This run uses the IHP SG13G2 PDK with a modified .lib file. The gates' delay, capacitance and power values were changed, so the results differ from those of the original IHP SG13G2. The other PDK files (.lef, .gds, wire RC) are unchanged.

--- config.mk ---
export PLATFORM = ihp-sg13g2
export DESIGN_NAME = i2c_target_regfile
export DESIGN_NICKNAME = d
export VERILOG_FILES = /design/src/rtl/i2c_target_regfile.sv
export SDC_FILE = /design/constraint.sdc
export NUM_CORES = 1
export LEC_CHECK = 0
export BUFFER_PORTS_ARGS = -buffer_cell sg13g2_buf_2
export CELL_PAD_IN_SITES_DETAIL_PLACEMENT = 2
export CELL_PAD_IN_SITES_GLOBAL_PLACEMENT = 2
export CORE_MARGIN = 22
export CORE_UTILIZATION = 36
export DETAILED_ROUTE_END_ITERATION = 10
export GPL_ROUTABILITY_DRIVEN = 0
export HOLD_SLACK_MARGIN = 0.06
export LIB_FILES = /design/modified/sg13g2_stdcell_typ_1p20V_25C.lib
export PLACE_DENSITY = 0.92
export SKIP_CTS_REPAIR_TIMING = 1
export SYNTH_ARGS = -nofsm -noshare
export SYNTH_HDL_FRONTEND = slang
export SYNTH_SLANG_ARGS = --single-unit
--- constraint.sdc ---
create_clock -name clock -period 1.9 [get_ports clock]
set_clock_uncertainty 0.2 [all_clocks]
set_input_delay 0.095 -clock clock [delete_from_list [all_inputs] [get_ports clock]]
set_output_delay 0.095 -clock clock [all_outputs]
set_load 0.01 [all_outputs]
--- src/rtl/i2c_target_regfile.sv ---
// I2C target with a parametrised 8-bit register file, auto-increment pointer and read-only slots.
// Define I2C_GENCALL_EN to ACK the general-call address and honour its 0x06 reset command.
module i2c_target_regfile #(
  parameter int unsigned         REGCOUNT    = 32,
  parameter logic [6:0]          ADDR_BASE   = 7'h20,
  parameter int unsigned         ASEL_W      = 2,
  parameter logic [REGCOUNT-1:0] RO_MASK     = {REGCOUNT{1'b0}},
  parameter int unsigned         SYNC_STAGES = 2
) (
  input  logic                              clock,
  input  logic                              reset,
  input  logic                              SCL_in,
  input  logic                              SDA_in,
  input  logic [(ASEL_W > 0 ? ASEL_W : 1)-1:0] addr_sel,
  input  logic [8*REGCOUNT-1:0]             ro_in,
  output logic                              SDA_out,
  output logic [8*REGCOUNT-1:0]             registers_packed,
  output logic [REGCOUNT-1:0]               wr_strobe,
  output logic                              busy
);

  localparam int unsigned PTR_W = (REGCOUNT > 1) ? $clog2(REGCOUNT) : 1;

  typedef enum logic [3:0] {
    IDLE, ADDR, ADDR_ACK, PTR, PTR_ACK, WDATA, WDATA_ACK, RDATA, RDATA_ACK, IGNORE
  } state_t;

  // Bus synchronisers plus one history flop per line; idle bus reads high.
  logic [SYNC_STAGES-1:0] scl_sync, sda_sync;
  logic                   scl_d, sda_d;

  always_ff @(posedge clock or negedge reset) begin
    if (!reset) begin
      scl_sync <= '1;
      sda_sync <= '1;
      scl_d    <= 1'b1;
      sda_d    <= 1'b1;
    end else begin
      // NOTE: sequential state uses non-blocking assignments so every flop samples pre-edge values.
      scl_sync <= {scl_sync[SYNC_STAGES-2:0], SCL_in};
      sda_sync <= {sda_sync[SYNC_STAGES-2:0], SDA_in};
      scl_d    <= scl_sync[SYNC_STAGES-1];
      sda_d    <= sda_sync[SYNC_STAGES-1];
    end
  end

  logic scl_s, sda_s, scl_rise, scl_fall, start_det, stop_det;
  assign scl_s     = scl_sync[SYNC_STAGES-1];
  assign sda_s     = sda_sync[SYNC_STAGES-1];
  assign scl_rise  = scl_s & ~scl_d;
  assign scl_fall  = ~scl_s & scl_d;
  assign start_det = scl_s & scl_d & sda_d & ~sda_s;
  assign stop_det  = scl_s & scl_d & ~sda_d & sda_s;

  state_t            state_q, state_n;
  logic [3:0]        bit_cnt_q, cnt_n;
  logic [7:0]        rx_q, rx_n, tx_q, tx_n;
  logic              sda_q, sda_n, busy_q, busy_n, gc_q, gc_n, nack_q, nack_n;
  logic [PTR_W-1:0]  ptr_q, ptr_n, ptr_inc;
  logic              wr_en, gc_clear;
  logic [7:0]        regs [REGCOUNT];
  logic [7:0]        rd_byte;
  logic [6:0]        my_addr;
  logic              addr_match, ptr_ok, rx_phase, byte_fall;

  always_comb begin
    my_addr = ADDR_BASE;
    for (int i = 0; i < int'(ASEL_W); i++) my_addr[i] = addr_sel[i];
  end

  always_comb begin
    rd_byte = regs[ptr_q];
    if (RO_MASK[ptr_q]) rd_byte = ro_in[{ptr_q, 3'b000} +: 8];
  end

  assign addr_match = (rx_q[7:1] == my_addr);
  assign ptr_ok     = ({1'b0, rx_q} < 9'(REGCOUNT));
  assign ptr_inc    = (ptr_q == PTR_W'(REGCOUNT - 1)) ? '0 : ptr_q + 1'b1;
  assign rx_phase   = (state_q == ADDR) || (state_q == PTR) || (state_q == WDATA);
  assign byte_fall  = scl_fall && (bit_cnt_q == 4'd8);

  always_ff @(posedge clock or negedge reset) begin
    if (!reset) state_q <= IDLE;
    else        state_q <= state_n;
  end

  always_comb begin
    // NOTE: every combinational output is defaulted first, so no path can infer a latch.
    state_n  = state_q;
    cnt_n    = bit_cnt_q;
    rx_n     = rx_q;
    tx_n     = tx_q;
    sda_n    = sda_q;
    busy_n   = busy_q;
    ptr_n    = ptr_q;
    gc_n     = gc_q;
    nack_n   = nack_q;
    wr_en    = 1'b0;
    gc_clear = 1'b0;

    if (stop_det) begin
      state_n = IDLE;
      sda_n   = 1'b1;
      busy_n  = 1'b0;
      gc_n    = 1'b0;
    end else if (start_det) begin
      state_n = ADDR;
      cnt_n   = '0;
      sda_n   = 1'b1;
      gc_n    = 1'b0;
    end else begin
      if (scl_rise && rx_phase && bit_cnt_q < 4'd8) begin
        rx_n  = {rx_q[6:0], sda_s};
        cnt_n = bit_cnt_q + 4'd1;
      end
      if (scl_rise && state_q == RDATA_ACK) nack_n = sda_s;

      case (state_q)
        ADDR: if (byte_fall) begin
          if (addr_match) begin
            state_n = ADDR_ACK;
            sda_n   = 1'b0;
            busy_n  = 1'b1;
          end
`ifdef I2C_GENCALL_EN
          else if (rx_q == 8'h00) begin
            state_n = ADDR_ACK;
            sda_n   = 1'b0;
            busy_n  = 1'b1;
            gc_n    = 1'b1;
          end
`endif
          else begin
            state_n = IGNORE;
            busy_n  = 1'b0;
          end
        end
        ADDR_ACK: if (scl_fall) begin
          if (rx_q[0]) begin
            // Read byte is latched here so later register writes cannot tear it.
            state_n = RDATA;
            sda_n   = rd_byte[7];
            tx_n    = {rd_byte[6:0], 1'b0};
            cnt_n   = 4'd1;
            ptr_n   = ptr_inc;
          end else begin
            state_n = PTR;
            sda_n   = 1'b1;
            cnt_n   = '0;
          end
        end
        PTR: if (byte_fall) begin
          if (gc_q) begin
            state_n  = PTR_ACK;
            sda_n    = 1'b0;
            gc_clear = (rx_q == 8'h06);
            if (rx_q == 8'h06) ptr_n = '0;
          end else if (ptr_ok) begin
            state_n = PTR_ACK;
            sda_n   = 1'b0;
            ptr_n   = rx_q[PTR_W-1:0];
          end else begin
            state_n = IGNORE;
          end
        end
        PTR_ACK: if (scl_fall) begin
          state_n = gc_q ? PTR : WDATA;
          sda_n   = 1'b1;
          cnt_n   = '0;
        end
        WDATA: if (byte_fall) begin
          state_n = WDATA_ACK;
          sda_n   = 1'b0;
          wr_en   = ~RO_MASK[ptr_q];
          ptr_n   = ptr_inc;
        end
        WDATA_ACK: if (scl_fall) begin
          state_n = WDATA;
          sda_n   = 1'b1;
          cnt_n   = '0;
        end
        RDATA: if (scl_fall) begin
          if (bit_cnt_q == 4'd8) begin
            state_n = RDATA_ACK;
            sda_n   = 1'b1;
          end else begin
            sda_n = tx_q[7];
            tx_n  = {tx_q[6:0], 1'b0};
            cnt_n = bit_cnt_q + 4'd1;
          end
        end
        RDATA_ACK: if (scl_fall) begin
          if (!nack_q) begin
            state_n = RDATA;
            sda_n   = rd_byte[7];
            tx_n    = {rd_byte[6:0], 1'b0};
            cnt_n   = 4'd1;
            ptr_n   = ptr_inc;
          end else begin
            state_n = IGNORE;
          end
        end
        default: ;
      endcase
    end
  end

  always_ff @(posedge clock or negedge reset) begin
    if (!reset) begin
      bit_cnt_q <= '0;
      rx_q      <= '0;
      tx_q      <= '0;
      sda_q     <= 1'b1;
      busy_q    <= 1'b0;
      ptr_q     <= '0;
      gc_q      <= 1'b0;
      nack_q    <= 1'b0;
    end else begin
      bit_cnt_q <= cnt_n;
      rx_q      <= rx_n;
      tx_q      <= tx_n;
      sda_q     <= sda_n;
      busy_q    <= busy_n;
      ptr_q     <= ptr_n;
      gc_q      <= gc_n;
      nack_q    <= nack_n;
    end
  end

  always_ff @(posedge clock or negedge reset) begin
    if (!reset) begin
      // NOTE: the register file is reset explicitly because software relies on zeroed contents.
      for (int i = 0; i < REGCOUNT; i++) regs[i] <= '0;
      wr_strobe <= '0;
    end else begin
      wr_strobe <= '0;
      if (gc_clear) begin
        for (int i = 0; i < REGCOUNT; i++) regs[i] <= '0;
      end else if (wr_en) begin
        regs[ptr_q]      <= rx_q;
        wr_strobe[ptr_q] <= 1'b1;
      end
    end
  end

  always_comb begin
    registers_packed = '0;
    for (int i = 0; i < REGCOUNT; i++)
      registers_packed[8*i +: 8] = RO_MASK[i] ? 8'h00 : regs[i];
  end

  assign SDA_out = sda_q;
  assign busy    = busy_q;

endmodule
--- ihp-sg13g2_excerpts/config.mk ---
# Excerpt of ihp-sg13g2/config.mk
# The design's config.mk overrides what is set with ?=.
export DONT_USE_CELLS += \
sg13g2_lgcp_1 \
sg13g2_sighold \
sg13g2_slgcp_1 \
sg13g2_dfrbp_2
export IO_PLACER_V ?= Metal2
export IO_PLACER_H ?= Metal3
export CORE_MARGIN ?= 17.5
export PLACE_DENSITY ?= 0.65
export MIN_ROUTING_LAYER    ?= Metal2
export MAX_ROUTING_LAYER    ?= Metal5
--- ihp-sg13g2_excerpts/tech.lef ---
# Excerpt of ihp-sg13g2/lef/sg13g2_tech.lef
LAYER Metal2
  TYPE ROUTING ;
  DIRECTION VERTICAL ;
  PITCH 0.48 ;
  WIDTH 0.20 ;
END Metal2
LAYER Metal3
  TYPE ROUTING ;
  DIRECTION HORIZONTAL ;
  PITCH 0.42 ;
  WIDTH 0.20 ;
END Metal3
LAYER Metal4
  TYPE ROUTING ;
  DIRECTION VERTICAL ;
  PITCH 0.48 ;
  WIDTH 0.20 ;
END Metal4
LAYER Metal5
  TYPE ROUTING ;
  DIRECTION HORIZONTAL ;
  PITCH 0.42 ;
  WIDTH 0.20 ;
END Metal5
# Excerpt of ihp-sg13g2/lef/sg13g2_stdcell.lef
SITE CoreSite
  CLASS CORE ;
  SIZE 0.48 BY 3.78 ;
END CoreSite
--- ihp-sg13g2_excerpts/setRC.tcl ---
# Excerpt of ihp-sg13g2/setRC.tcl
# Resistance in kohm and capacitance in pF, per um of wire. Final timing uses extracted values instead.
set_layer_rc -layer Metal2 -resistance 2.53519E-03 -capacitance 1.69121E-04
set_layer_rc -layer Metal3 -resistance 1.54329E-03 -capacitance 1.82832E-04
set_layer_rc -layer Metal4 -resistance 6.31424E-04 -capacitance 1.66454E-04
set_layer_rc -layer Metal5 -resistance 6.84051E-04 -capacitance 8.57431E-05
set_wire_rc -signal -resistance 2.07259E-03 -capacitance 1.73072E-04
set_wire_rc -clock -resistance 2.48603E-03 -capacitance 1.44812E-04
--- ihp-sg13g2_excerpts/modified/cells.lib ---
/* modified .lib: these are not the original PDK's values */
/* An excerpt, not the whole library; the values are the modified ones that the flow read. It holds,
   for a selection of cell families, the type with the most total area after synthesis of run 1.
   Some cells of the worst setup path after synthesis of run 1 are included. Some of that path's
   arcs have their delay table, with only the index points near the path's slews and loads. Where
   several tables fit an arc's edges, the slowest sets its delay; tables that set no delay on this
   path are left out. The other tables are samples, cut to their first index points. Other cells,
   attributes and tables are omitted. */
/* /design/modified/sg13g2_stdcell_typ_1p20V_25C.lib (modified) */
library (sg13g2_stdcell_typ_1p20V_25C) {
  delay_model : table_lookup;
  capacitive_load_unit (1,pf);
  leakage_power_unit : "1pW";
  time_unit : "1ns";
  voltage_unit : "1V";
  input_threshold_pct_fall : 50;
  input_threshold_pct_rise : 50;
  nom_voltage : 1.2;
  output_threshold_pct_fall : 50;
  output_threshold_pct_rise : 50;
  slew_lower_threshold_pct_fall : 20;
  slew_lower_threshold_pct_rise : 20;
  slew_upper_threshold_pct_fall : 80;
  slew_upper_threshold_pct_rise : 80;
  power_lut_template (POWER_7x7ds1) {
    variable_1 : input_transition_time;
    variable_2 : total_output_net_capacitance;
  }
  lu_table_template (TIMING_DELAY_7x7ds1) {
    variable_1 : input_net_transition;
    variable_2 : total_output_net_capacitance;
  }
  power_lut_template (passive_POWER_7x1ds1) {
    variable_1 : input_transition_time;
  }
  cell (sg13g2_a22oi_1) {
    area : 10.8486;
    cell_leakage_power : 170.804;
    pin (Y) {
      direction : "output";
      function : "!((A1*A2)+(B1*B2))";
      max_capacitance : 0.3;
      timing () {
        related_pin : "A1";
        timing_sense : negative_unate;
        timing_type : combinational;
        cell_rise (TIMING_DELAY_7x7ds1) {
          index_1 ("0.0186, 0.0966");
          index_2 ("0.001, 0.0234");
          values ( \
            "0.0540753, 0.18555", \
            "0.082028, 0.218856" \
          );
        }
      }
    }
    pin (A1) {
      direction : "input";
      capacitance : 0.00372433;
      rise_capacitance : 0.00369668;
      fall_capacitance : 0.00375198;
    }
    pin (A2) {
      direction : "input";
      capacitance : 0.00371483;
      rise_capacitance : 0.00377647;
      fall_capacitance : 0.0036532;
    }
    pin (B1) {
      direction : "input";
      capacitance : 0.00364544;
      rise_capacitance : 0.00381006;
      fall_capacitance : 0.00348084;
    }
    pin (B2) {
      direction : "input";
      capacitance : 0.00361847;
      rise_capacitance : 0.00369455;
      fall_capacitance : 0.0035424;
    }
  }
  cell (sg13g2_and2_1) {
    area : 9.072;
    cell_leakage_power : 134.858;
    pin (X) {
      direction : "output";
      function : "(A*B)";
      max_capacitance : 0.3;
      timing () {
        related_pin : "A";
        timing_sense : positive_unate;
        timing_type : combinational;
        cell_rise (TIMING_DELAY_7x7ds1) {
          index_1 ("0.0186, 0.0966");
          index_2 ("0.001, 0.0234");
          values ( \
            "0.0497231, 0.101311", \
            "0.0738654, 0.126184" \
          );
        }
      }
    }
    pin (A) {
      direction : "input";
      capacitance : 0.00289852;
      rise_capacitance : 0.00290058;
      fall_capacitance : 0.00289644;
    }
    pin (B) {
      direction : "input";
      capacitance : 0.00289118;
      rise_capacitance : 0.00295203;
      fall_capacitance : 0.00283032;
    }
  }
  cell (sg13g2_buf_2) {
    area : 9.072;
    cell_leakage_power : 279.579;
    pin (X) {
      direction : "output";
      function : "A";
      max_capacitance : 0.6;
    }
    pin (A) {
      direction : "input";
      capacitance : 0.00259307;
      rise_capacitance : 0.00263637;
      fall_capacitance : 0.00254976;
    }
  }
  cell (sg13g2_buf_4) {
    area : 14.5152;
    pin (X) {
      direction : "output";
      function : "A";
      max_capacitance : 1.2;
      timing () {
        related_pin : "A";
        timing_sense : positive_unate;
        timing_type : combinational;
        cell_fall (TIMING_DELAY_7x7ds1) {
          index_1 ("0.0966, 0.174");
          index_2 ("0.001, 0.0936");
          values ( \
            "0.0858668, 0.141947", \
            "0.107091, 0.164966" \
          );
        }
      }
    }
    pin (A) {
      direction : "input";
      capacitance : 0.00366513;
      rise_capacitance : 0.00382061;
      fall_capacitance : 0.00350966;
    }
  }
  cell (sg13g2_buf_8) {
    area : 23.5872;
    pin (X) {
      direction : "output";
      function : "A";
      max_capacitance : 2.4;
      timing () {
        related_pin : "A";
        timing_sense : positive_unate;
        timing_type : combinational;
        cell_fall (TIMING_DELAY_7x7ds1) {
          index_1 ("0.0186, 0.0966");
          index_2 ("0.001, 0.1872");
          values ( \
            "0.0542151, 0.110582", \
            "0.0861703, 0.143578" \
          );
        }
      }
    }
    pin (A) {
      direction : "input";
      capacitance : 0.00848012;
      rise_capacitance : 0.00862176;
      fall_capacitance : 0.00833849;
    }
  }
  cell (sg13g2_dfrbpq_1) {
    area : 48.9888;
    cell_leakage_power : 633.04;
    pin (Q) {
      direction : "output";
      function : "IQ";
      max_capacitance : 0.3;
      timing () {
        related_pin : "CLK";
        timing_sense : non_unate;
        timing_type : rising_edge;
        cell_rise (TIMING_DELAY_7x7ds1) {
          index_1 ("0.0186, 0.0966");
          index_2 ("0.001, 0.0234, 0.039");
          values ( \
            "0.101603, 0.144011, 0.172167", \
            "0.126024, 0.168806, 0.197037" \
          );
        }
      }
    }
    pin (CLK) {
      direction : "input";
      capacitance : 0.00354519;
      rise_capacitance : 0.00380077;
      fall_capacitance : 0.00324701;
      internal_power () {
        rise_power (passive_POWER_7x1ds1) {
          index_1 ("0.0186, 0.0966, 0.174");
          values ( \
            "0.0118201, 0.0114067, 0.011435" \
          );
        }
      }
    }
    pin (D) {
      direction : "input";
      capacitance : 0.00181711;
      rise_capacitance : 0.0018042;
      fall_capacitance : 0.00183004;
    }
    pin (RESET_B) {
      direction : "input";
      capacitance : 0.00651092;
      rise_capacitance : 0.00652364;
      fall_capacitance : 0.00650033;
    }
    ff (IQ,IQN) {
      clear : "RESET_B'";
      clocked_on : "CLK";
      next_state : "D";
    }
  }
  cell (sg13g2_inv_1) {
    area : 5.4432;
    cell_leakage_power : 57.3329;
    pin (Y) {
      direction : "output";
      function : "!(A)";
      max_capacitance : 0.3;
      timing () {
        related_pin : "A";
        timing_sense : negative_unate;
        timing_type : combinational;
        cell_rise (TIMING_DELAY_7x7ds1) {
          index_1 ("0.0186, 0.0966");
          index_2 ("0.001, 0.0234, 0.039");
          values ( \
            "0.0252946, 0.104423, 0.157609", \
            "0.0489951, 0.156676, 0.211981" \
          );
        }
      }
    }
    pin (A) {
      direction : "input";
      capacitance : 0.00286745;
      rise_capacitance : 0.0029192;
      fall_capacitance : 0.00281571;
    }
  }
  cell (sg13g2_mux2_1) {
    area : 18.144;
    cell_leakage_power : 399.069;
    pin (X) {
      direction : "output";
      function : "(!S*A0)+(S*A1)";
      max_capacitance : 0.3;
      timing () {
        related_pin : "S";
        timing_sense : negative_unate;
        timing_type : combinational;
        when : "(A0 * !A1)";
        cell_rise (TIMING_DELAY_7x7ds1) {
          index_1 ("0.0186, 0.0966");
          index_2 ("0.001, 0.0234");
          values ( \
            "0.0901384, 0.144147", \
            "0.116113, 0.170203" \
          );
        }
      }
      internal_power () {
        related_pin : "S";
        rise_power (POWER_7x7ds1) {
          index_1 ("0.0186, 0.0966, 0.174");
          index_2 ("0.001, 0.0234, 0.039");
          values ( \
            "0.0129798, 0.013524, 0.0135634", \
            "0.0128492, 0.0133658, 0.0134493", \
            "0.0128045, 0.01322, 0.0133081" \
          );
        }
      }
    }
    pin (A0) {
      direction : "input";
      capacitance : 0.00417083;
      rise_capacitance : 0.00423451;
      fall_capacitance : 0.00410712;
    }
    pin (A1) {
      direction : "input";
      capacitance : 0.00432692;
      rise_capacitance : 0.00439035;
      fall_capacitance : 0.00426348;
    }
    pin (S) {
      direction : "input";
      capacitance : 0.00757546;
      rise_capacitance : 0.00764488;
      fall_capacitance : 0.00750604;
    }
  }
  cell (sg13g2_nand2_1) {
    area : 7.2576;
    cell_leakage_power : 86.9328;
    pin (Y) {
      direction : "output";
      function : "!(A*B)";
      max_capacitance : 0.3;
      internal_power () {
        related_pin : "B";
        rise_power (POWER_7x7ds1) {
          index_1 ("0.0186, 0.0966");
          index_2 ("0.001, 0.0234, 0.039");
          values ( \
            "0.00172634, 0.00185691, 0.00183506", \
            "0.00159133, 0.00173643, 0.00174103" \
          );
        }
      }
    }
    pin (A) {
      direction : "input";
      capacitance : 0.00363627;
      rise_capacitance : 0.00368883;
      fall_capacitance : 0.00358372;
    }
    pin (B) {
      direction : "input";
      capacitance : 0.00375243;
      rise_capacitance : 0.003901;
      fall_capacitance : 0.00360385;
    }
  }
  cell (sg13g2_nand2_2) {
    area : 10.8864;
    pin (Y) {
      direction : "output";
      function : "!(A*B)";
      max_capacitance : 0.6;
      timing () {
        related_pin : "B";
        timing_sense : negative_unate;
        timing_type : combinational;
        cell_fall (TIMING_DELAY_7x7ds1) {
          index_1 ("0.0966, 0.174, 0.3294");
          index_2 ("0.001, 0.0468");
          values ( \
            "0.0676795, 0.200781", \
            "0.083457, 0.23801", \
            "0.103176, 0.299131" \
          );
        }
      }
    }
    pin (A) {
      direction : "input";
      capacitance : 0.00704544;
      rise_capacitance : 0.00716212;
      fall_capacitance : 0.00692878;
    }
    pin (B) {
      direction : "input";
      capacitance : 0.00719854;
      rise_capacitance : 0.00749991;
      fall_capacitance : 0.00689718;
    }
  }
  cell (sg13g2_nor2_1) {
    area : 7.2576;
    cell_leakage_power : 103.654;
    pin (Y) {
      direction : "output";
      function : "!(A+B)";
      max_capacitance : 0.3;
    }
    pin (A) {
      direction : "input";
      capacitance : 0.00331434;
      rise_capacitance : 0.00328328;
      fall_capacitance : 0.00334541;
    }
    pin (B) {
      direction : "input";
      capacitance : 0.00318178;
      rise_capacitance : 0.00326212;
      fall_capacitance : 0.00310142;
    }
  }
  cell (sg13g2_nor2b_2) {
    area : 12.7008;
    pin (Y) {
      direction : "output";
      function : "!(A+!B_N)";
      max_capacitance : 0.6;
      timing () {
        related_pin : "B_N";
        timing_sense : positive_unate;
        timing_type : combinational;
        cell_rise (TIMING_DELAY_7x7ds1) {
          index_1 ("0.0186, 0.0966, 0.174");
          index_2 ("0.001, 0.0468");
          values ( \
            "0.0738439, 0.201143", \
            "0.109589, 0.236999", \
            "0.13332, 0.261476" \
          );
        }
      }
    }
    pin (A) {
      direction : "input";
      capacitance : 0.0061821;
      rise_capacitance : 0.0063525;
      fall_capacitance : 0.00601171;
    }
    pin (B_N) {
      direction : "input";
      capacitance : 0.00292171;
      rise_capacitance : 0.00297027;
      fall_capacitance : 0.00287315;
    }
  }
  cell (sg13g2_o21ai_1) {
    area : 9.072;
    cell_leakage_power : 158.3;
    pin (Y) {
      direction : "output";
      function : "!((A1+A2)*B1)";
      max_capacitance : 0.3;
      timing () {
        related_pin : "A1";
        timing_sense : negative_unate;
        timing_type : combinational;
        cell_rise (TIMING_DELAY_7x7ds1) {
          index_1 ("0.0186, 0.0966");
          index_2 ("0.001, 0.0234, 0.039");
          values ( \
            "0.0621626, 0.207973, 0.307815", \
            "0.0886739, 0.23811, 0.338215" \
          );
        }
      }
    }
    pin (A1) {
      direction : "input";
      capacitance : 0.00458531;
      rise_capacitance : 0.00471128;
      fall_capacitance : 0.00445933;
    }
    pin (A2) {
      direction : "input";
      capacitance : 0.00454322;
      rise_capacitance : 0.00479745;
      fall_capacitance : 0.00428898;
    }
    pin (B1) {
      direction : "input";
      capacitance : 0.0043651;
      rise_capacitance : 0.00448748;
      fall_capacitance : 0.00424271;
    }
  }
  cell (sg13g2_or2_1) {
    area : 9.072;
    cell_leakage_power : 88.4691;
    pin (X) {
      direction : "output";
      function : "(A+B)";
      max_capacitance : 0.3;
      timing () {
        related_pin : "A";
        timing_sense : positive_unate;
        timing_type : combinational;
        cell_rise (TIMING_DELAY_7x7ds1) {
          index_1 ("0.0186, 0.0966, 0.174");
          index_2 ("0.001, 0.0234, 0.039");
          values ( \
            "0.052421, 0.113777, 0.15417", \
            "0.0869833, 0.148826, 0.189268", \
            "0.109272, 0.171924, 0.212327" \
          );
        }
      }
    }
    pin (A) {
      direction : "input";
      capacitance : 0.00362906;
      rise_capacitance : 0.00361517;
      fall_capacitance : 0.00364294;
    }
    pin (B) {
      direction : "input";
      capacitance : 0.00337677;
      rise_capacitance : 0.00345297;
      fall_capacitance : 0.00330055;
    }
  }
  cell (sg13g2_xnor2_1) {
    area : 14.5152;
    cell_leakage_power : 262.935;
    pin (Y) {
      direction : "output";
      function : "!(A^B)";
      max_capacitance : 0.3;
      timing () {
        related_pin : "A";
        timing_sense : non_unate;
        timing_type : combinational;
        cell_rise (TIMING_DELAY_7x7ds1) {
          index_1 ("0.0186, 0.0966");
          index_2 ("0.001, 0.0234");
          values ( \
            "0.0598357, 0.205057", \
            "0.0901316, 0.240441" \
          );
        }
      }
    }
    pin (A) {
      direction : "input";
      capacitance : 0.00562179;
      rise_capacitance : 0.00565498;
      fall_capacitance : 0.0055886;
    }
    pin (B) {
      direction : "input";
      capacitance : 0.00508831;
      rise_capacitance : 0.00510961;
      fall_capacitance : 0.00506701;
    }
  }
}
The following results are with the modified .lib, not the original.
* After elaboration in Yosys (flattened, before gate mapping) *
Memory sizes are Yosys's and may differ from the RTL's.
Index checks and enable logic that the tools add are counted.

storage, ports and cells
  memories kept = 1
  output and inout bits = 290
  register bits after elaboration = 327
  bits of input ports = 262
  logic and storage cells = 223
  ROM bits = 32

memory list
  memory           words  bits a word  rd ports  clocked after Yosys merged registers in  wr ports  RTL line  source
  (no name shown)  32     1            1         0                                        0         174       wr_en = ~RO_MASK[ptr_q];

operators by class
  shift operators = 1
  bitwise gates (word level) = 15
  equal/unequal tests = 36
  $lt $le $gt $ge = 6
  reduce and logical (&&, ||, !) cells = 24
  muxes and demuxes = 92
  add/subtract/negate cells = 2

operator list
  cell                  count
  $mux W256             2
  $bwmux W256           1
  $shiftx A256 B9 Y8    1
  $mux W4               23
  $mux W8               10
  $mux W32              2
  $mux W5               10
  $ne A4 B4 Y1 const B  11
  $bmux W8 S5           1
  $demux W8 S5          1
  $mux W1               34
  $pmux W4 S8           1
  $pmux W8 S3           1
  $reduce_and A11 Y1    2
  $pmux W5 S4           1
  $eq A4 B3 Y1 const B  4
  $ne A2 B2 Y1 const B  8
  $pmux W4 S4           1
  $reduce_and A10 Y1    1
  $reduce_bool A10 Y1   1
  $reduce_and A3 Y1     3
  $reduce_and A9 Y1     1
  $reduce_bool A9 Y1    1
  $eq A4 B2 Y1 const B  2
  other kinds (30)      53

* Logic depth before layout (Yosys ltp) *
Gate-level depths: netlist of run 1.

  word-level depth = 10
  mapped depth = 9
  depth with buffers taken out = 6

* Worst setup path after synthesis of run 1 *
Ideal clock, no wire load.

  path kind = register to register
  from = register state_q[0]
  to = register regs (netlist bit registers_packed[151])
  setup time = 0.076 ns
  arrival = 1.144 ns
  clock period less this slack = 1.420 ns
  slack = 0.480 ns
  buffers on the path = 3
  data required time = 1.624 ns
  cell stages (with the launch flop) = 9
  cells stage by stage = dfrbpq_1 -> buf_8 -> nor2b_2 -> nand4_1 -> buf_4 -> nor4_2 -> nand2_2 -> buf_8 -> mux2_1

between the ends
  word-level cells in the longest chain between the ends = 5
  elaborated cells between the ends (all ways) = 10
  those cells by class = eq/ne (2); mux (7); reduce/logical (1)

ends and longest elaborated chain
  what                                                    RTL line  source
  start, declared                                         55        state_t state_q, state_n;
  start signal, assigned                                  84        else state_q <= state_n;
  $eq A4 B2 Y1 / $eq A4 B3 Y1 (equally long branches)     118       case (state_q)
  $mux W1                                                 118
  $mux W1                                                 106       end else if (start_det) begin
  $mux W1                                                 101       if (stop_det) begin
  $mux W256 / $reduce_bool A2 Y1 (equally long branches)  --
  end signal, assigned by index                           240       regs[ptr_q] <= rx_q;
  end, declared                                           61        logic [7:0] regs [REGCOUNT];

Parallel ways exist; a longest one is shown, timed or not.
A chain may end at the register's enable or synchronous reset.

* Worst setup path after layout of run 1 *
  from = register state_q[1]
  to = register tx_q[6]

between the ends
  word-level cells in the longest chain between the ends = 3
  elaborated cells between the ends (all ways) = 12
  those cells by class = eq/ne (9); mux (1); reduce/logical (2)

ends and longest elaborated chain
  what                                                                 RTL line  source
  $eq A4 B3 Y1 (tied with other cells)                                 118
  $ne A2 B2 Y1 (no line) / $reduce_bool A3 Y1 (equally long branches)  --
  $reduce_and A9 Y1 (no line)                                          --
  end signal, assigned                                                 221       tx_q <= tx_n;
  end, declared                                                        57        logic [7:0] rx_q, rx_n, tx_q, tx_n;

Parallel ways exist; a longest one is shown, timed or not.

* Use of the excerpt's cells after synthesis of run 1 *
cells by type
  library cell      count  area (µm²)
  dfrbpq_1          325    15921.4
  mux2_1            293    5316.2
  nand2_1           67     486.3
  o21ai_1           44     399.2
  buf_2             43     390.1
  a22oi_1           29     314.6
  buf_4             18     261.3
  nor2_1            35     254.0
  inv_1             39     212.3
  buf_8             8      188.7
  and2_1            15     136.1
  or2_1             5      45.4
  nand2_2           4      43.5
  xnor2_1           3      43.5
  nor2b_2           2      25.4
  other types (20)  228    3786.7
  all cells         1158   27824.5

* Worst setup path after synthesis of run 1, arc by arc *
Ideal clock, no wire load.

start of the path
  path kind = register to register
  launch clock arrival = 0.0000 ns

arc by arc
  library cell  pins    transitions  input transition (ns)  load capacitance (pF)  arc delay (ns)  arrival at the output (ns)
  dfrbpq_1      CLK->Q  rise->rise   0.0000                 0.0086                 0.1102          0.1102
  buf_8         A->X    rise->rise   0.0302                 0.0150                 0.0576          0.1678
  nor2b_2       B_N->Y  rise->rise   0.0186                 0.0227                 0.1343          0.3021
  nand4_1       D->Y    rise->fall   0.1047                 0.0035                 0.1546          0.4567
  buf_4         A->X    fall->fall   0.0982                 0.0376                 0.1085          0.5651
  nor4_2        C->Y    fall->rise   0.0387                 0.0300                 0.2558          0.8209
  nand2_2       B->Y    rise->fall   0.2914                 0.0083                 0.1281          0.9491
  buf_8         A->X    fall->fall   0.0810                 0.0600                 0.0979          1.0470
  mux2_1        S->X    fall->rise   0.0340                 0.0018                 0.0972          1.1442

end of the path
  arrival = 1.1442 ns
  data required time = 1.6243 ns
  slack = 0.4801 ns

The following results are with the modified .lib, not the original.
==> summary.md, run 1 <==
| Metric | Value |
|---|---|
| Status | `complete, but fails checks` |
| Failing checks | `setup timing` |
| Max cap viols | `0` |
| Final Routed Wirelength | `104000 um` |
| PnR worst setup slack | `-6.96 ps` |
| Netlist cell types | `35` |
| Well Taps | `0` |
| Share of the yosys chip area belonging to registers | `a little under three fifths` |
| Longest Clk Path Bufs | `3` |
| FF-to-FF path depth | `8` |
| Drt first pass iters | `5` |
| Seq cells post-synth | `~330` |
| Final hold violation count | `0` |
| Grt Metal3 use | `between 10% and 20%` |
| Post-synth top area cell | `dfrbpq_1` |
| Place WS | `between 100 and 150 ps` |
| CTS Sinks | `around 330` |
| Final setup violation count | `2` |
| Drt via density | `7.52` |
| First-pass GRT wire length | `123000 um` |
| Worst r2r src | `state_q[1]` |
| Most frequent cell after synthesis | `dfrbpq_1` |
| Synth top area cells | `dfrbpq_1 57%, mux2_1 19%, mux4_1 7.5%` |
| Top Ports | `approximately 550` |
| Clock Latency Late Sink | `about 250 ps` |
| Sw Share | `a little under a quarter` |
| Leakage power | `3340 nW` |
| CTS tree | `built` |
| DRC Markers | `0` |
| Vias | `around 14000` |
| Grt total ovfl | `0` |
| PwrDens | `approximately 670 nW/um^2` |
| Slew @ Worst Pin | `between 300 and 400 ps` |
| Reg-to-reg critical path endpoint | `tx_q[6]` |
| CP max-delay cell | `nand3_1` |
| Num rows | `73` |
| Starting Density | `36.3%` |
| Pins over their fanout limit | `0` |
| Class of the worst hold path | `reg -> reg` |
| CP Launch Type | `flop` |
| Net Switching | `between 5 and 6 mW` |
| Internal power | `roughly 19 mW` |
| Top FF cell, synth | `dfrbpq_1` |
| Rel. slew slack | `a little over four fifths` |
| Antenna diode count | `0` |
| Die width | `322 um` |
| Setup TNS | `-10.8 ps` |
| Ratio of cells with drive above 1 in the final layout | `24.1%` |
| Post-synth top area share | `57.2%` |
| Critical path arrival | `about 1900 ps` |
| Initial antenna violation count | `0` |
| Flop pwr share | `about 43%` |
| Slew Limit Fails | `0` |
| HPWL Detailed | `between 60000 and 70000 um` |
| Synth-to-Final Area Change | `32.2%` |
| Clock transition at the registers of the reported paths | `approximately 30 ps` |
| CP Cell Sequence | `buf_1 > nor2b_2 > nand3_1 > o21ai_1 > nand2b_2 > buf_1 > nor3_1 > a21o_1` |
| Worst IR drop on VDD | `between 10 and 15 mV` |
| Achievable Freq | `around 520 MHz` |
| Tcrit/Tclk final | `100%` |
| Cells after Synth | `roughly 1200` |
| Tot Pwr | `24.5 mW` |
| Layout net count | `roughly 2100` |
| FILL cells | `roughly 4400` |
| Worst Setup Path Type | `reg -> reg` |
| Grt Metal4 use | `less than 1%` |
| Clock power share | `around a third` |
| Worst-path fanout max | `6` |
| CP most frequent cell | `buf_1` |
| Routing usage on Metal2 | `28.3%` |
| Max incr delay on CP | `320 ps` |
| Synth Warn # | `1` |
| R2r setup slk | `-7 ps` |
| Antenna-violating nets left | `0` |
| First DRT Iteration DRCs | `1122` |
| Critical path origin | `state_q[1]` |
| GRT Util Overall | `10.9%` |
| Core area | `about 77000 sq um` |
| Net Count, Synth | `approximately 1400` |
| Worst EP required | `1870 ps` |
| Clk root buf | `buf_16` |
| Mean Syn Cell Area | `~24 sq um` |
| Power share of the combinational group | `between 20% and 30%` |
| TritonCTS Buffers | `50` |
| DIE AREA | `around 100000 sq um` |
| Height of the die | `322 um` |
| Busiest metal layer after global routing | `Metal2` |
| Vias in the first global route | `between 10000 and 15000` |
| Min Tclk post-route | `1910 ps` |
| Critical Path Sink Type | `flop` |
| Avg WL per Cell | `about 57 um` |
| H-tree Lvls | `3` |
| Mapped cell area | `roughly 28000 sq um` |
| PortBufs | `between 200 and 300` |
| Crit path to | `tx_q[6]` |
| Largest net degree at the start of global routing | `9` |
| Synth cell count leaders | `325 x dfrbpq_1, 293 x mux2_1, 67 x nand2_1, 55 x mux4_1, 46 x buf_1` |
-- stage by stage --
| stage | cell area (sq um) | instances | hold WS, ps | util [%] |
|---|---|---|---|---|
| finish | 36800 | 1805 | 39.5 | 48.0 |
| global route | 36800 | 1805 | 14.9 | 48.0 |
| CTS | 34000 | 1633 | -257 | 44.3 |
| detailed placement | 31400 | 1575 | -78.0 | 41.0 |
| global placement | 31400 | 1575 | -78.9 | 41.0 |
| floorplan | 27800 | 1158 | -81.0 | - |
-- critical path: cells and delay by family (launching register included) --
| family | cells | cell delay, ps |
|---|---|---|
| buffers and inverters | 2 | 280 |
| and+or+nand+nor | 4 | 840 |
| AOI/OAI and AO/OA | 2 | 330 |
| DFF | 1 | 170 |
-- placed cells by master (no fill, tap or decap), drive strengths merged, types with 18 or more instances in the layout --
cell         count
a21oi           18
a22oi           29
buf            592
dfrbpq         325
dlygate4sd3    169
inv             43
mux2           293
mux4            55
nand2           71
nor2            42
nor2b           18
o21ai           44
-- flip-flops by register name, indices dropped and copies added (netlist names) --
signal	flops
tx_q	7
scl_sync	2
sda_sync	2
ptr_q	5
bit_cnt_q	4
scl_d	1
rx_q	8
state_q	4
SDA_out	1
busy	1
nack_q	1
wr_strobe	32
sda_d	1
registers_packed	256
-- cell type report --
type	count	area, sq um	area share [%]
multi-input combinational	676	10500	28.5
sequential	325	15900	43.3
clock inverter	1	10.9	0.0296
timing repair buffer	704	7540	20.5
clock buffer	57	2590	7.03
inverter	42	234	0.636
-- worst min-delay path by stage --
stage,startpoint,end,depth (start not counted)
floorplan,scl_sync[0],scl_sync[1],0
global placement,sda_sync[0],sda_sync[1],0
detailed placement,sda_sync[0],sda_sync[1],0
CTS,SCL_in,scl_sync[0],2
global route,SCL_in,scl_sync[0],3
finish,registers_packed[167],registers_packed[167],1
-- power by group through the flow --
stage / clock [mW] / combinational, mW / sequential, mW
floorplan: 0 / 4.05 / 10.3
global placement: 0 / 5.00 / 10.5
detailed placement: 0 / 5.16 / 10.6
CTS: 8.39 / 5.23 / 10.5
global route: 8.73 / 5.66 / 10.5
finish: 8.51 / 5.47 / 10.5
-- cells by family after synthesis --
kind of cell / after synthesis / synth area share, %
flops: 325 / 57.2
xor+xnor: 3 / 0.157
buf+inv: 157 / 5.06
compound gates: 112 / 4.21
simple gates: 213 / 6.72
mux: 348 / 26.6
-- metal layers --
| layer | wire (um) | vias to the layer above | share of wire (%) |
|---|---|---|---|
| Metal1 | - | 5754 | - |
| Metal2 | 55400 | 7160 | 53 |
| Metal3 | 40900 | 660 | 39 |
| Metal4 | 7330 | 3 | 7.1 |
| Metal5 | 22 | - | 0.021 |
Power figures use the tool's default switching activity.
==> inputs of run 2 (changes only) <==
--- a/config.mk
+++ b/config.mk
@@ -6,8 +6,9 @@
 export NUM_CORES = 1
 export LEC_CHECK = 0
 export BUFFER_PORTS_ARGS = -buffer_cell sg13g2_buf_2
-export CELL_PAD_IN_SITES_DETAIL_PLACEMENT = 2
+export CELL_PAD_IN_SITES_DETAIL_PLACEMENT = 1
 export CELL_PAD_IN_SITES_GLOBAL_PLACEMENT = 2
+export CORE_ASPECT_RATIO = 0.6
 export CORE_MARGIN = 22
 export CORE_UTILIZATION = 36
 export DETAILED_ROUTE_END_ITERATION = 10
The following results are with the modified .lib, not the original.
==> run 2 against run 1 <==
The run now ends clean. Largest power group unchanged. Clock power down 1%. Highest routed layer unchanged. Sequential cell count unchanged. First-iteration DRC count down 28%.
==> summary.md, run 2 (synthesized netlist as in run 1, its figures left out) <==
| Metric | Value |
|---|---|
| HPWL Detailed | `approximately 64000 um` |
| First-pass GRT wire length | `114000 um` |
| Vias | `~13000` |
| Critical path arrival | `approximately 1800 ps` |
| Metal3 WL | `between 40000 and 50000 um` |
| Final hold violation count | `0` |
| Tot Pwr | `24.3 mW` |
| Initial antenna violation count | `0` |
| FF-to-FF path depth | `8` |
| Tcrit/Tclk final | `between 90% and 100%` |
| Commonest non-fill, non-tap cells in the layout | `327 x buf_2, 325 x dfrbpq_1, 293 x mux2_1` |
| Achievable Freq | `roughly 550 MHz` |
| PortBufs | `295` |
| DR WL Metal4 | `around 2400 um` |
| Core area | `between 70000 and 80000 sq um` |
| Antenna diode count | `0` |
| Rel. slew slack | `about four fifths` |
| Layout net count | `approximately 2100` |
| First DRT Iteration DRCs | `809` |
| CTS Sinks | `around 330` |
| Synth-to-Final Area Change | `32.8%` |
| Worst IR drop on VDD | `approximately 11 mV` |
| Setup TNS | `0 ps` |
| Slew Limit Fails | `0` |
| Worst Setup Path Type | `reg -> reg` |
| H-tree Lvls | `3` |
| DRC Markers | `0` |
| CP max-delay cell | `nand3_1` |
| Commonest non-fill, non-tap cell in the layout | `buf_2` |
| TritonCTS Buffers | `50` |
| Avg WL per Cell | `approximately 50 um` |
| Clock Latency Late Sink | `240 ps` |
| Critical Path Sink Type | `flop` |
| CP Cell Sequence | `buf_1 > nor2b_2 > nand3_1 > o21ai_1 > nand2b_2 > buf_1 > nand2_1 > o21ai_1` |
| CP Launch Type | `flop` |
| Max incr delay on CP | `approximately 340 ps` |
| Drt first pass iters | `4` |
| Worst r2r src | `state_q[3]` |
| Hold path depth | `2` |
| Vias in the first global route | `~12000` |
| Worst Hold Launch | `tx_q[4]` |
| Class of the worst hold path | `reg -> reg` |
| Grt total ovfl | `0` |
| Well Taps | `0` |
| Worst EP required | `between 1500 and 2000 ps` |
| Max reg flops | `approximately 260` |
| Starting Density | `around 37%` |
| Status | `completed` |
| Reg-to-reg critical path endpoint | `tx_q[1]` |
| Drt via density | `a little under 7` |
| Longest Clk Path Bufs | `3` |
| Pins over their fanout limit | `0` |
| Die width | `403 um` |
| Antenna-violating nets left | `0` |
| Max cap viols | `0` |
| Clk root buf | `buf_16` |
| Metal2 Wirelength | `roughly 47000 um` |
| Hold EP | `tx_q[4]` |
| CTS tree | `built` |
| GRT Util Overall | `9.85%` |
| DIE AREA | `between 100000 and 150000 sq um` |
| CP delay by family, top | `simple AND/OR/NAND/NOR gates` |
| Num rows | `56` |
| Largest net degree at the start of global routing | `9` |
| Final setup violation count | `0` |
| Top Ports | `around 550` |
| Worst-path fanout max | `8` |
| R2r setup slk | `~75 ps` |
| Final Routed Wirelength | `about 90000 um` |
| Clock transition at the registers of the reported paths | `roughly 20 ps` |
| Min Tclk post-route | `roughly 1800 ps` |
| Slew @ Worst Pin | `between 400 and 500 ps` |
| PwrDens | `roughly 660 nW/um^2` |
| Crit path buffers/inverters | `2` |
| Ratio of cells with drive above 1 in the final layout | `23.6%` |
| Height of the die | `between 200 and 300 um` |
| Leakage power | `a little over 3000 nW` |
run 2: power by group:
| group | switching, mW | internal [mW] |
|---|---|---|
| Sequential | 0.257 | 10.2 |
| Clock | 2.47 | 5.95 |
| Combinational | 2.71 | 2.68 |
run 2: layout make-up:
| cell class | count | area, sq um |
|---|---|---|
| fillers | 4647 | 38900 |
| inverters | 42 | 234 |
| flip-flops and latches | 325 | 15900 |
| clock inverters | 1 | 10.9 |
| multi-input cells | 676 | 10500 |
| repair buffers | 711 | 7700 |
| clock buffers | 57 | 2590 |
run 2: worst max path at each step:
| stage | start | end | slack [ps] | cells past startpoint |
|---|---|---|---|---|
| floorplan | state_q[0] | registers_packed[151] | 480 | 8 |
| detailed placement | bit_cnt_q[3] | registers_packed[205] | 70 | 9 |
| global placement | bit_cnt_q[3] | registers_packed[206] | 60 | 9 |
| finish | state_q[3] | tx_q[1] | 70 | 8 |
| CTS | bit_cnt_q[2] | registers_packed[214] | 30 | 9 |
| global route | bit_cnt_q[3] | registers_packed[6] | -50 | 9 |
run 2: metal layers:
| layer | vias up | global-route usage [%] | share of wire (%) |
|---|---|---|---|
| Metal5 | - | 0.196 | 0.49 |
| Metal4 | 8 | 0.0839 | 2.6 |
| Metal3 | 329 | 16.8 | 45 |
| Metal2 | 6415 | 22.9 | 52 |
| Metal1 | 5765 | - | - |
run 2: through the flow:
step / std cells / util [%] / instance area, sq um / hold WS, ps / setup slack (ps)
after floorplan: 1158 / - / 27800 / -81.0 / 480
after detailed placement: 1563 / 41.2 / 31200 / -78.8 / 66.8
after CTS: 1621 / 44.6 / 33800 / -253 / 27.5
after global placement: 1563 / 41.2 / 31200 / -78.6 / 64.6
after global routing: 1812 / 48.7 / 37000 / 45.2 / -53.9
final: 1812 / 48.7 / 37000 / 32.3 / 75.0
run 2: worst reg2reg max path: stages, from the launching register on:
cell,delay (ps)
dfrbpq_1,140
buf_1,140
nor2b_2,200
nand3_1,340
o21ai_1,200
nand2b_2,230
buf_1,150
nand2_1,80
o21ai_1,60
==> inputs of run 3 (changes only) <==
--- a/config.mk
+++ b/config.mk
@@ -16,6 +16,7 @@
 export HOLD_SLACK_MARGIN = 0.06
 export LIB_FILES = /design/modified/sg13g2_stdcell_typ_1p20V_25C.lib
 export PLACE_DENSITY = 0.92
+export RECOVER_POWER = 100
 export SKIP_CTS_REPAIR_TIMING = 1
 export SYNTH_ARGS = -nofsm -noshare
 export SYNTH_HDL_FRONTEND = slang
The following results are with the modified .lib, not the original.
==> run 3 against run 2 <==
Setup slack hardly changed. Register-to-register slack about the same. Sequential share of layout area rose by 0.76 points. Core utilization down 0.84 points. Die area stayed put. Critical path type unchanged. Non-clock buffer count is the same. Sequential cell count unchanged. Combinational power about the same. First-iteration DRC count up 1.9%. Global-route usage is the same.
==> summary.md, run 3 (synthesized netlist as in run 1, its figures left out) <==
| Metric | Value |
|---|---|
| Status | `completed` |
| FILL cells | `4784` |
| CTS Sinks | `325` |
| Metal3 WL | `roughly 41000 um` |
| Max reg flops | `around 260` |
| Well Taps | `0` |
| Synth-to-Final Area Change | `30.5%` |
| Max cap viols | `0` |
| PortBufs | `295` |
| Placed Cells | `1563` |
| CP Launch Type | `flop` |
| Ratio of cells with drive above 1 in the final layout | `under 10%` |
| Final setup violation count | `0` |
| Initial antenna violation count | `0` |
| Height of the die | `approximately 260 um` |
| Clk root buf | `buf_16` |
| Commonest non-fill, non-tap cells in the layout | `479 x buf_1, 325 x dfrbpq_1, 293 x mux2_1` |
| Hold path depth | `2` |
| GRT Util Overall | `under 10%` |
| Die width | `between 400 and 500 um` |
| Setup TNS | `0 ps` |
| Antenna-violating nets left | `0` |
| Slew @ Worst Pin | `473 ps` |
| Num rows | `56` |
| Tot Pwr | `24.3 mW` |
| Core area | `75900 sq um` |
| Commonest non-fill, non-tap cell in the layout | `buf_1` |
| Slew Limit Fails | `0` |
| Tcrit/Tclk final | `96.1%` |
| Worst-path fanout max | `8` |
| Class of the worst hold path | `reg -> reg` |
| Fin area | `between 30000 and 40000 sq um` |
| TritonCTS Buffers | `50` |
| Finished Layout Cells | `1812` |
| Worst EP required | `1850 ps` |
| Achievable Freq | `between 500 and 600 MHz` |
| Longest Clk Path Bufs | `3` |
| Vias in the first global route | `~12000` |
| H-tree Lvls | `3` |
| PwrDens | `669 nW/um^2` |
| Vias | `between 10000 and 15000` |
| Hold EP | `tx_q[4]` |
| Post-place instance area | `approximately 31000 sq um` |
| Critical path arrival | `between 1500 and 2000 ps` |
| Final hold violation count | `0` |
| Critical Path Sink Type | `flop` |
| Grt total ovfl | `0` |
| Avg WL per Cell | `slightly below 50 um` |
| Top Ports | `about 550` |
| Final Routed Wirelength | `roughly 90000 um` |
| Worst Setup Path Type | `reg -> reg` |
| Clock transition at the registers of the reported paths | `20 ps` |
| Leakage power | `~3100 nW` |
| HPWL Detailed | `between 60000 and 70000 um` |
| Worst r2r src | `state_q[3]` |
| FF-to-FF path depth | `8` |
| Reg-to-reg critical path endpoint | `tx_q[1]` |
| Worst Hold Launch | `tx_q[4]` |
| First-pass GRT wire length | `114000 um` |
| DIE AREA | `104000 sq um` |
| Pins over their fanout limit | `0` |
| Worst IR drop on VDD | `~12 mV` |
| Antenna diode count | `0` |
| Starting Density | `~37%` |
| Drt via density | `between 6 and 7` |
| Clock Latency Late Sink | `240 ps` |
| Min Tclk post-route | `roughly 1800 ps` |
| Largest net degree at the start of global routing | `9` |
| First DRT Iteration DRCs | `between 800 and 900` |
| CTS tree | `built` |
| Rel. slew slack | `between 80% and 90%` |
| Drt first pass iters | `5` |
| Metal2 Wirelength | `46800 um` |
| Layout net count | `approximately 2100` |
| DR WL Metal4 | `approximately 1900 um` |
| DRC Markers | `0` |
| R2r setup slk | `approximately 75 ps` |
## run 3: cell types whose count changed in the layout (fill, tap and decap cells not counted), moves of 3 or more
cell	previous run	this run
buf_1	173	479
buf_2	327	27
buf_4	13	10
buf_8	8	5
## run 3: how the worst max path moves through the flow
stage,from,end,cells after the start
after global placement,bit_cnt_q[3],registers_packed[206],9
final,state_q[3],tx_q[1],8
after CTS,bit_cnt_q[2],registers_packed[214],9
after detailed placement,bit_cnt_q[3],registers_packed[205],9
after global routing,bit_cnt_q[3],registers_packed[6],9
after floorplan,state_q[0],registers_packed[151],8
## run 3: where the power goes
| part | switching (mW) | internal (mW) |
|---|---|---|
| Combinational | 2.70 | 2.67 |
| Clock | 2.47 | 5.95 |
| Sequential | 0.261 | 10.2 |
| Total | 5.43 | 18.8 |
## run 3: worst max-delay path: stages, from the launching register on
cell and delay (ps):
dfrbpq_1 140, buf_1 140, nor2b_2 210, nand3_1 340, o21ai_1 200, nand2b_2 230, buf_1 150, nand2_1 80
o21ai_1 60
## run 3: through the flow
step	utilization, %	hold slack (ps)	setup slack [ps]
2_1_floorplan	-	-81.0	480
3_3_place_gp	41.2	-78.6	64.6
3_5_place_dp	41.2	-78.8	66.8
4_1_cts	44.6	-253	27.5
5_1_grt	47.8	44.1	-48.3
6_report	47.8	32.7	74.7
## run 3: layout make-up
type | count | area [sq um] | share of cell area (%)
flip-flops and latches | 325 | 15900 | 43.8
multi-input cells | 676 | 10500 | 28.8
repair buffers | 711 | 7090 | 19.5
clock buffers | 57 | 2590 | 7.12
inverters | 42 | 234 | 0.645
clock inverters | 1 | 10.9 | 0.0300
## run 3: per-layer routing
| metal | vias to the layer above | GRT usage [%] | part of all wire (%) |
|---|---|---|---|
| Metal1 | 5770 | - | - |
| Metal5 | - | 0.196 | 0.53 |
| Metal3 | 281 | 16.8 | 45 |
| Metal4 | 15 | 0.0839 | 2.1 |
| Metal2 | 6428 | 22.9 | 52 |
